===== config.mk =====
export PLATFORM = asap7
export DESIGN_NAME = noc_credit_counter
export DESIGN_NICKNAME = d
export VERILOG_FILES = /design/src/rtl/noc_credit_counter.sv
export SDC_FILE = /design/constraint.sdc
export NUM_CORES = 1
export LEC_CHECK = 0
export ABC_CLOCK_PERIOD_IN_PS = 205
export BUFFER_PORTS_ARGS = -buffer_cell BUFx2_ASAP7_75t_R
export CAP_MARGIN = 5
export CORE_UTILIZATION = 45
export CORNER = TC
export DETAILED_ROUTE_END_ITERATION = 16
export GPL_TIMING_DRIVEN = 0
export PLACE_DENSITY_LB_ADDON = 0.2
export SKIP_LAST_GASP = 1
export SLEW_MARGIN = 0
export SYNTH_ARGS = -nofsm -noshare
export SYNTH_HDL_FRONTEND = slang
export SYNTH_SLANG_ARGS = --single-unit

===== constraint.sdc =====
# times in ps, capacitances in fF
create_clock -name clk -period 205 [get_ports clk]
set_input_delay 41 -clock clk [delete_from_list [all_inputs] [get_ports clk]]
set_output_delay 41 -clock clk [all_outputs]
set_load 3 [all_outputs]

===== src/rtl/noc_credit_counter.sv =====
// noc_credit_counter
// Per-output-port credit tracker for the 5-port mesh router. Each port keeps a
// saturating count of free slots in the neighbouring router's input FIFO.
// The FCU grants an output only while that port's credit_en_o bit is high.
//
// Ports (bit order of every 5-bit vector: [0]=N [1]=S [2]=E [3]=W [4]=L)
//   clk              system clock, rising-edge
//   rst_n            asynchronous active-low reset
//   flit_sent_i      flit left on the port this cycle (consumes a credit)
//   credit_ret_i     downstream freed a slot this cycle (returns a credit)
//   err_clr_i        synchronous clear of both sticky error vectors
//   credit_en_o      port has at least one credit
//   credit_cnt_o     packed counters, port p at [p*CNT_W +: CNT_W]
//   err_underflow_o  sticky: flit sent with zero credits
//   err_overflow_o   sticky: credit returned with the count already full
module noc_credit_counter #(
    parameter int unsigned BUF_DEPTH = 4,
    parameter int unsigned CNT_W     = 3
) (
    input  logic                 clk,
    input  logic                 rst_n,
    input  logic [4:0]           flit_sent_i,
    input  logic [4:0]           credit_ret_i,
    input  logic                 err_clr_i,
    output logic [4:0]           credit_en_o,
    output logic [5*CNT_W-1:0]   credit_cnt_o,
    output logic [4:0]           err_underflow_o,
    output logic [4:0]           err_overflow_o
);

    localparam int unsigned NPORT = 5;
    localparam logic [CNT_W-1:0] DEPTH = CNT_W'(BUF_DEPTH);
    localparam logic [CNT_W-1:0] ONE   = CNT_W'(1);

    logic [NPORT*CNT_W-1:0] cnt_q;
    logic [NPORT*CNT_W-1:0] cnt_d;
    logic [NPORT-1:0]       en_d;
    logic [NPORT-1:0]       unf_d;
    logic [NPORT-1:0]       ovf_d;

    // Next-state: independent saturating counter per port plus sticky errors.
    // A clear is applied before the new events so a same-cycle set wins.
    always_comb begin
        cnt_d = cnt_q;
        en_d  = '0;
        unf_d = err_underflow_o & ~{NPORT{err_clr_i}};
        ovf_d = err_overflow_o  & ~{NPORT{err_clr_i}};
        for (int unsigned p = 0; p < NPORT; p++) begin
            unique case ({flit_sent_i[p], credit_ret_i[p]})
                2'b10: begin
                    if (cnt_q[p*CNT_W +: CNT_W] == '0) begin
                        unf_d[p] = 1'b1;
                    end else begin
                        cnt_d[p*CNT_W +: CNT_W] = cnt_q[p*CNT_W +: CNT_W] - ONE;
                    end
                end
                2'b01: begin
                    if (cnt_q[p*CNT_W +: CNT_W] == DEPTH) begin
                        ovf_d[p] = 1'b1;
                    end else begin
                        cnt_d[p*CNT_W +: CNT_W] = cnt_q[p*CNT_W +: CNT_W] + ONE;
                    end
                end
                default: ;  // send+return cancel, or idle
            endcase
            // Enable is registered from the next count so it always equals
            // (cnt != 0) of the counter register with no extra latency.
            en_d[p] = (cnt_d[p*CNT_W +: CNT_W] != '0);
        end
    end

    // State registers; reset fills every port with a full credit budget.
    always_ff @(posedge clk or negedge rst_n) begin
        if (!rst_n) begin
            cnt_q           <= {NPORT{DEPTH}};
            credit_en_o     <= (BUF_DEPTH != 0) ? {NPORT{1'b1}} : '0;
            err_underflow_o <= '0;
            err_overflow_o  <= '0;
        end else begin
            cnt_q           <= cnt_d;
            credit_en_o     <= en_d;
            err_underflow_o <= unf_d;
            err_overflow_o  <= ovf_d;
        end
    end

    assign credit_cnt_o = cnt_q;

endmodule


; ---- Word-level counts from Yosys, hierarchy flattened
; Index checks and enable logic that the tools add are counted.
[word_totals]
regBits = 30
input_bits = 13
word_cells = 77
[op_classes]
add_sub_neg = 10
n_eq_ne = 15
muxes = 35
bitwise = 3
n_reduce_logical = 10
[ops]
columns = operator, n
row1 = 3-bit 2-to-1 mux, 10
row2 = 3-bit one-hot mux with 2 select lines, 5
row3 = 1-bit 2-to-1 mux, 20
row4 = "3-bit by 1-bit adder with 3-bit output, second input constant", 5
row5 = "3-bit == test, second input constant", 5
row6 = 3-bit zero test, 5
row7 = 3-bit nonzero test, 5
row8 = "3-bit by 1-bit subtractor with 3-bit output, second input constant", 5
row9 = 5-bit bitwise AND, 2
row10 = "2-bit by 1-bit == test with 1-bit output, second input constant", 5
row11 = "2-bit == test, second input constant", 5
row12 = 5-bit NOT, 1

; ---- Depth between registers and ports, before layout
; Gate-level depths: netlist of run 1.
[depth]
word_depth = 4
mapped_depth = 6
depth_no_buf = 4

; ---- Worst setup path after synthesis of run 1
; No wires, ideal clock.
[synth_timing]
path_kind = flip-flop to flip-flop
startpoint = register cnt_q[11] (netlist: credit_cnt_o[11])
endpoint = register credit_en_o[3]
arrival_ps = 225.8
slack_ps = -29.1
stages_incl_launch_ff = 6
path_cell_list = DFFASRHQNx1 INVx1 AO21x1 OA211x2 BUFx3 OR5x1
[synth_via]
elab_chain_cells = 4
[synth_lines]
columns = item, line
row1 = start: declaration, 35  ; logic [NPORT*CNT_W-1:0] cnt_q;
row2 = start signal: assignment, 75  ; cnt_q <= {NPORT{DEPTH}};
row3 = start signal: assignment, 80  ; cnt_q <= cnt_d;
row4 = 3-bit by 1-bit adder with 3-bit output (tied with other cells), 61  ; cnt_d[p*CNT_W +: CNT_W] = cnt_q[p*CNT_W +: CNT_W] + ONE;
row5 = "3-bit 2-to-1 mux, on equally long branches", "58, 51"
row6 = 3-bit one-hot mux with 2 select lines *, 49  ; unique case ({flit_sent_i[p], credit_ret_i[p]})
row7 = net cnt_d[11], 36  ; logic [NPORT*CNT_W-1:0] cnt_d;
row8 = 3-bit nonzero test *, 68  ; en_d[p] = (cnt_d[p*CNT_W +: CNT_W] != '0);
row9 = net en_d[3], 37  ; logic [NPORT-1:0] en_d;
row10 = end signal: assignment, 76  ; credit_en_o <= (BUF_DEPTH != 0) ? {NPORT{1'b1}} : '0;
row11 = end signal: assignment, 81  ; credit_en_o <= en_d;
row12 = end: declaration, 25  ; output logic [4:0] credit_en_o,
; The timed path passes the listed nets; every way through them passes the cells marked *.

; ---- Worst setup path in the final report of run 1
[layout_timing]
startpoint = register cnt_q[12] (netlist: credit_cnt_o[12])
endpoint = output credit_cnt_o[12]
[layout_rtl]
columns = item, line
row1 = end: declaration, 26  ; output logic [5*CNT_W-1:0] credit_cnt_o,
; No word-level cell between the ends.

==> results of run 1 <==
through the flow:
stage,hold slack [ps],std cells,power (mW)
6_report,8.13,373,1.03
5_1_grt,11.0,373,1.06
4_1_cts,11.0,367,0.975
3_5_place_dp,67.5,328,0.684
3_3_place_gp,67.5,328,0.682
2_1_floorplan,14.3,230,0.586
layer usage:
metal | global-route usage, % | vias to the layer above | routed length [um]
M7 | 0 | - | 0
M4 | 2.24 | 28 | 55
M2 | 16.1 | 1261 | 215
M3 | 14.7 | 168 | 288
M5 | 3.12 | 0 | 26
M6 | 0 | 0 | 0
M1 | - | 900 | -
worst max-delay path: stages (launching register included):
cell and delay (ps):
DFFASRHQNx1 83, INVx2 23, BUFx6f 22
registers in the layout (all words and copies together) (netlist names):
| register | cells |
|---|---|
| credit_cnt_o | 15 |
| credit_en_o | 5 |
| err_overflow_o | 5 |
| err_underflow_o | 5 |
cell type report:
| type | instances | area, um^2 | share of cell area (%) |
|---|---|---|---|
| Timing Repair Buffer | 84 | 8.51 | 21.6 |
| Inverter | 41 | 2.20 | 5.58 |
| Clock buffer | 7 | 0.744 | 1.88 |
| Tie cell | 30 | 1.31 | 3.32 |
| Multi-Input combinational cell | 118 | 12.7 | 32.3 |
| Sequential cell | 30 | 11.4 | 28.8 |
| Clock inverter | 1 | 0.0875 | 0.222 |
| Tap cell | 56 | 1.63 | 4.14 |
| Buffer | 6 | 0.875 | 2.22 |
layout by cell type, fill, tap and decap left out, drive strengths merged, types with 5 or more instances in the layout:
master     count
AND3           7
AND4           8
AOI221         5
TIEHI         30
AND2          17
XNOR2          5
BUF           97
INV           42
OR3            5
DFFASRHQN     30
AO21          16
NOR2           5
OA21          11
OR5            8
OA211         15
final timing paths:
path	endpoint	startpoint	slack [ps]	cells after the start
setup / recovery	credit_cnt_o[12]	credit_cnt_o[12]$_DFF_PN0_	-15	2
hold reg to reg	err_overflow_o[3]$_DFF_PN0_	err_overflow_o[3]$_DFF_PN0_	66	2
setup reg to reg	credit_en_o[3]$_DFF_PN1_	credit_cnt_o[9]$_DFF_PN0_	-14	5
hold / removal	err_underflow_o[1]$_DFF_PN0_	rst_n	8	1
max in group asynchronous	credit_cnt_o[11]$_DFF_PN1_	rst_n	122	1
min in group clk	err_underflow_o[3]$_DFF_PN0_	credit_ret_i[3]	31	3
where the power goes:
part	internal (mW)	leakage, nW	total (mW)	switching [mW]
combinational	0.366	27.7	0.655	0.288
sequential	0.217	4.92	0.250	0.0328
clock	0.0637	0.989	0.125	0.0617
cell families (layout without fill, tap and decap cells):
family	Yosys count	count (layout)	share of synthesized area [%]
AOI/OAI and AO/OA	53	53	22.3
xor gates and xnor gates	5	5	2.98
buffers and inverters	52	139	11.1
DFF	30	30	42.3
other	1	30	0.163
and+or+nand+nor	60	60	21.2
what timing repair did:
item	CTS	global route
cloned	1	0
pin swaps	12	16
setup buffers	35	6
endpoints found under the setup margin	20	25
resized for setup	56	18
==> metrics.txt, run 1 <==
post-synth cell types 24; worst path arrival time 179 ps; endpoint class of the critical path primary output; Final Max Tran Viols 0; CTS sink count 30; Initial Utilization between 40 and 50%; # fillers ~300; RSZ-0062 raised after global routing yes; root buf cell BUFx2; synth cell count leaders INVx1 (35), DFFASRHQNx1 (30), AND2x2 (17); DP Wirelength roughly 370 um; number of diodes 0; grt total ovfl 0; CTS Hold Bufs 0; YS warnings 1; vias post-DR around 2400; first-pass GRT wire length a little over 900 um; Final setup viols 16; share of the synthesized area in the top cell type 42.3%; final WL approximately 600 um; Ports between 40 and 50; DRT Pass-1 Iters 2; clock skew roughly 3.8 ps; CTS tree done; ys flop type DFFASRHQNx1; Final Cycle Share 107%; Peak Freq around 4.5 GHz; maxcap violations 0; ranking of synthesized cells by area DFFASRHQNx1 (42%), OA211x2 (6.5%), INVx1 (5.7%), AND2x2 (5.5%), AO21x1 (5.2%); CP startpoint kind register; clk slew on worst S/H paths ~30 ps; Gate Count Post-Synth around 200; die height 9.73 um; LEAKAGE roughly 34 nW; placed cell areas roughly 33 um^2; register area share after synthesis 42.3%; Worst Max-Slew Pin Slew around 150 ps; Post-Syn Area per Cell about 0.13 um^2; post-route cell area 39.5 um^2; post-synthesis async set-or-reset flop share 100%; synthesized area about 27 um^2; Final Critical Period 220 ps; Core Area slightly below 60 um^2; P per Cell Area 26100 nW/um^2; slew margin rel. between 50% and 60%; overall die width about 9.7 um; DP Worst Slack -24.2 ps; DR vias/cell between 6 and 7; Worst EP required approximately 160 ps; First DRT Iteration DRCs 39; status finished with violations; RePlAce Congestion between 0.5 and 0.6; final net count about 330; Post-DRT Antenna Nets 0; Worst Path Class, Setup register to primary output; Final Util 68.1%; CTS Buf Count 5; die area between 90 and 100 um^2; final setup margin -15.1 ps; clock latency on the worst-skew pair about 50 ps; area leader, netlist DFFASRHQNx1; failing checks negative setup slack; num rows 28; port bufs between 40 and 50; Avg WL per Cell approximately 1.6 um; Clock Path Buffers 2; GRT Total Usage 7.40%; vias in the first global route roughly 2100; synth-to-layout area growth 46.7%; htree depth 2; maximum vdd drop 6240 uV; CP Max Fanout 5; Yosys reg bits 30; largest net degree at the start of global routing 31; Worst Hold Class primary input to asynchronous set/reset pin; DRC Markers 0; ratio of cells with drive above 1 in the final layout approximately 53%; Final Hold Violating Endpoints 0; Final TNS setup -126 ps; count leader, synth INVx1
(Power assumes the default switching activity.)
==> inputs of run 2 (changes only) <==
--- a/config.mk
+++ b/config.mk
@@ -11,8 +11,9 @@
 export CORE_UTILIZATION = 45
 export CORNER = TC
 export DETAILED_ROUTE_END_ITERATION = 16
+export GPL_ROUTABILITY_DRIVEN = 1
 export GPL_TIMING_DRIVEN = 0
-export PLACE_DENSITY_LB_ADDON = 0.2
+export PLACE_DENSITY = 0.68
 export SKIP_LAST_GASP = 1
 export SLEW_MARGIN = 0
 export SYNTH_ARGS = -nofsm -noshare
==> metrics.txt, run 2 (synthesis results as in run 1) <==
CTS Hold Bufs 0; first-pass GRT wire length about 920 um; overall die width 9.73 um; slew margin rel. 55.4%; die area approximately 95 um^2; reg2reg path depth 5; Crit path largest cell delay 76 ps; status finished with violations; Reg power frac between 20% and 30%; # fillers around 340; RePlAce Congestion roughly 0.57; final net count about 330; Clock Path Buffers 2; CTS sink count 30; CP max stage cell DFFASRHQNx1; DRT Pass-1 Iters 4; endpoint class of the critical path register; non-filler cells, final roughly 370; CP startpoint kind register; Peak Freq 4.51 GHz; top layer in use M5; P per Cell Area about 26000 nW/um^2; CP Max Fanout 4; Buffers & Inverters on Critical Path 2; M4 wire length approximately 47 um; Worst EP required 249 ps; failing checks negative setup slack; Ports 43; Initial Utilization 46.4%; Reg area approximately 11 um^2; num rows 28; ratio of cells with drive above 1 in the final layout 51.9%; ordered list of cells on the worst path INVx2 -> BUFx6f -> AO21x1 -> OA211x2 -> OR5x1; DP Wirelength about 370 um; DR vias/cell 6.18; Final Util 67.7%; dpl cells roughly 330; number of diodes 0; Final Max Tran Viols 0; clock skew roughly 4 ps; die height approximately 9.7 um; clock latency on the worst-skew pair a little under 50 ps; vias in the first global route about 2100; synth-to-layout area growth 45.9%; reg2reg start credit_cnt_o[11]$_DFF_PN1_; FF-to-FF End credit_en_o[3]$_DFF_PN1_; r2r setup slk -17 ps; most frequent cells in the layout BUFx2 (34), BUFx3 (31), DFFASRHQNx1 (30), TIEHIx1 (30), BUFx6f (29); port bufs 42; final WL 559 um; GRT Total Usage 7.26%; htree depth 2; area occupied by multi-input gates ~13 um^2; internal power between 0.6 and 0.7 mW; Worst Max-Slew Pin Slew roughly 140 ps; Post-DRT Antenna Nets 0; Final Critical Period approximately 220 ps; Core Area between 50 and 60 um^2; placed cell areas about 33 um^2; maxcap violations 0; commonest non-fill, non-tap cell in the layout BUFx2; root buf cell BUFx2; CTS Buf Count 5; Comb pwr share between 60% and 70%; First DRT Iteration DRCs 45; RSZ-0062 raised after global routing yes; Clk pwr share roughly an eighth; Psw 0.375 mW; maximum vdd drop 5040 uV; LEAKAGE ~33 nW; max reg flops 15; CTS tree done; Final Hold Violating Endpoints 0; grt total ovfl 0; DRT M2 WL about 210 um; Top Family by Delay on Critical Path flip-flops; sw frac between 30% and 40%; Worst Hold Class primary input to asynchronous set/reset pin; Final setup viols 20; clk slew on worst S/H paths ~29 ps; worst path arrival time between 200 and 300 ps; Avg WL per Cell approximately 1.5 um; Pwr Total just over 1 mW; Final Hold Slack between 8 and 9 ps; final setup margin -16.5 ps; vias post-DR 2300; Final Cycle Share 108%; largest net degree at the start of global routing 31; M3 wire len around 280 um; DRC Markers 0; post-route cell area just under 40 um^2; Worst Path Class, Setup register to register
-- run 2: timing repair --
action | CTS | global route
pin swaps | 9 | 7
gates resized for setup | 53 | 15
endpoints found under the setup margin | 20 | 23
setup buffers | 36 | 4
gates cloned | 1 | 0
-- run 2: power by group through the flow --
stage | Combinational (mW) | Clock, mW | Sequential, mW
3_5_place_dp | 0.425 | 0 | 0.260
6_report | 0.644 | 0.124 | 0.246
5_1_grt | 0.668 | 0.130 | 0.249
2_1_floorplan | 0.331 | 0 | 0.255
3_3_place_gp | 0.423 | 0 | 0.260
4_1_cts | 0.605 | 0.126 | 0.246
-- run 2: worst max path at each step --
stage                                from                       end  slack [ps]  depth (start not counted)
6_report       credit_cnt_o[11]$_DFF_PN1_  credit_en_o[3]$_DFF_PN1_         -17                          5
5_1_grt        credit_cnt_o[11]$_DFF_PN1_  credit_en_o[3]$_DFF_PN1_         -20                          5
4_1_cts        credit_cnt_o[14]$_DFF_PN1_  credit_en_o[4]$_DFF_PN1_         -13                          5
3_5_place_dp              credit_ret_i[0]  credit_en_o[0]$_DFF_PN1_         -25                          6
3_3_place_gp              credit_ret_i[1]  credit_en_o[1]$_DFF_PN1_         -24                          6
2_1_floorplan   credit_cnt_o[0]$_DFF_PN0_  credit_en_o[0]$_DFF_PN1_         -19                          5
-- run 2: through the flow --
stage	setup TNS, ps	setup slack (ps)
after floorplan	-84.5	-19.3
after global placement	-115	-23.6
after detailed placement	-118	-25.5
after CTS	-123	-13.2
after global routing	-240	-20.5
final	-118	-16.5
-- run 2: layout make-up --
type / count / area share (%)
flip-flops and latches: 30 / 29.0
inverters: 41 / 5.68
plain buffers: 6 / 2.23
repair buffers: 83 / 20.9
multi-input cells: 118 / 32.6
clock buffers: 8 / 2.08
tie cells: 30 / 3.34
well taps: 56 / 4.16
-- run 2: metal layers --
layer | up-vias | global-route usage [%]
M1 | 898 | -
M2 | 1229 | 16.2
M3 | 139 | 14.1
M4 | 34 | 1.64
M5 | 0 | 3.52
M6 | 0 | 0
M7 | - | 0
==> inputs of run 3 (changes only) <==
--- a/config.mk
+++ b/config.mk
@@ -8,12 +8,12 @@
 export ABC_CLOCK_PERIOD_IN_PS = 205
 export BUFFER_PORTS_ARGS = -buffer_cell BUFx2_ASAP7_75t_R
 export CAP_MARGIN = 5
-export CORE_UTILIZATION = 45
+export CORE_UTILIZATION = 41
 export CORNER = TC
 export DETAILED_ROUTE_END_ITERATION = 16
 export GPL_ROUTABILITY_DRIVEN = 1
 export GPL_TIMING_DRIVEN = 0
-export PLACE_DENSITY = 0.68
+export PLACE_DENSITY = 0.63
 export SKIP_LAST_GASP = 1
 export SLEW_MARGIN = 0
 export SYNTH_ARGS = -nofsm -noshare
==> metrics.txt, run 3 (synthesis results as in run 1) <==
DP Wirelength approximately 380 um; area occupied by multi-input gates ~13 um^2; clk slew on worst S/H paths 29 ps; Core Area ~63 um^2; clock latency on the worst-skew pair 50 ps; Ports 43; ratio of cells with drive above 1 in the final layout between 50 and 60%; die height about 10 um; first-pass GRT wire length ~900 um; Final setup viols 21; CTS sink count 30; Reg area between 10 and 15 um^2; CP startpoint kind register; failing checks negative setup slack; Peak Freq ~4.5 GHz; synth-to-layout area growth 43.9%; slew margin rel. between 50% and 60%; LEAKAGE 32.2 nW; DRC Markers 0; maxcap violations 0; non-filler cells, final between 300 and 400; DRT Pass-1 Iters 3; num rows 29; FF-to-FF End credit_en_o[4]$_DFF_PN1_; Crit. Startpoint credit_cnt_o[13]$_DFF_PN0_; First DRT Iteration DRCs 11; endpoint class of the critical path register; maximum vdd drop 4500 uV; Initial Utilization between 40% and 50%; root buf cell BUFx2; worst path arrival time 266 ps; CTS tree done; port bufs 42; htree depth 2; Comb pwr share 62.7%; grt total ovfl 0; Worst Hold Class primary input to asynchronous set/reset pin; Avg WL per Cell between 1 and 1.5 um; largest net degree at the start of global routing 31; status finished with violations; GRT Total Usage between 6 and 7%; CTS Buf Count 5; commonest non-fill, non-tap cell in the layout BUFx2; reg2reg start credit_cnt_o[13]$_DFF_PN0_; clock skew a little over 5 ps; Clock Path Buffers 2; overall die width ~10 um; most frequent cells in the layout BUFx2 (33), DFFASRHQNx1 (30), TIEHIx1 (30), BUFx3 (30), BUFx6f (27); Final Hold Slack between 7 and 8 ps; P per Cell Area roughly 26000 nW/um^2; final setup margin -15.4 ps; Worst Path Class, Setup register to register; die area approximately 100 um^2; reg2reg path depth 4; Final Critical Period 220 ps; Final Hold Violating Endpoints 0; max reg flops 15; final net count between 300 and 400; r2r setup slk -15 ps; DP Worst Slack -24.2 ps; number of diodes 0; RePlAce Congestion 0.566; vias post-DR 2274; final WL 551 um; vias in the first global route about 2100; crit path capture credit_en_o[4]$_DFF_PN1_; dpl cells 330; Final Max Tran Viols 0; Final Util between 60% and 70%; # fillers 363; Worst Max-Slew Pin Slew around 140 ps; sw frac 37.0%; CTS Hold Bufs 0; Worst EP required ~250 ps; Reg power frac around a quarter; Psw between 0.3 and 0.4 mW; Clk pwr share between 10% and 20%; internal power approximately 0.63 mW; Final Cycle Share 107%; RSZ-0062 raised after global routing yes; DR vias/cell 6.15; Post-DRT Antenna Nets 0; CP Max Fanout 6
==> run 3: layer usage <==
layer | part of all wire [%] | global-route usage [%] | wire length, um | up-vias
M7 | 0 | 0 | 0 | -
M6 | 0 | 0 | 0 | 0
M1 | - | - | - | 890
M4 | 9.1 | 2.15 | 50 | 33
M3 | 49 | 13.4 | 272 | 137
M2 | 36 | 15.2 | 201 | 1214
M5 | 4.9 | 3.00 | 27 | 0
==> run 3: area by class of cell <==
cell class / count / share of cell area [%]
well taps: 58 / 4.37
plain buffers: 6 / 2.26
flip-flops and latches: 30 / 29.4
inverters: 41 / 5.72
tie cells: 30 / 3.39
repair buffers: 79 / 20.1
clock buffers: 8 / 2.11
multi-input cells: 118 / 32.7
==> run 3: worst min-delay path by stage <==
stage	endpoint	slack, ps	depth (start not counted)
final	credit_cnt_o[4]$_DFF_PN0_	8	1
after global routing	credit_cnt_o[4]$_DFF_PN0_	8	1
after CTS	credit_cnt_o[4]$_DFF_PN0_	10	1
after detailed placement	err_underflow_o[0]$_DFF_PN0_	69	2
after global placement	err_overflow_o[4]$_DFF_PN0_	67	2
after floorplan	credit_cnt_o[11]$_DFF_PN1_	14	0
==> run 3: repair_timing <==
item | in CTS | in global routing
resized for setup | 51 | 15
setup buffers | 33 | 4
pin swaps | 9 | 8
setup endpoints to repair | 20 | 22
==> run 3: per-stage QoR <==
stage	setup TNS [ps]	power, mW	cell area (um^2)
after floorplan	-84.5	0.586	28.2
after global placement	-118	0.684	33.0
after detailed placement	-118	0.684	33.0
after CTS	-145	0.965	37.8
after global routing	-277	1.03	38.7
final	-141	1.00	38.7
==> run 3: critical path, cell delays in order (launching register included) <==
cell	delay (ps)
DFFASRHQNx1	70
BUFx6f	27
OR5x1	42
OA211x2	39
OR5x1	38
==> run 3: power groups by stage <==
stage | Clock (mW) | Combinational, mW | Sequential, mW
finish | 0.125 | 0.627 | 0.248
global route | 0.132 | 0.651 | 0.251
CTS | 0.127 | 0.590 | 0.248
detailed placement | 0 | 0.424 | 0.260
global placement | 0 | 0.424 | 0.260
floorplan | 0 | 0.331 | 0.255
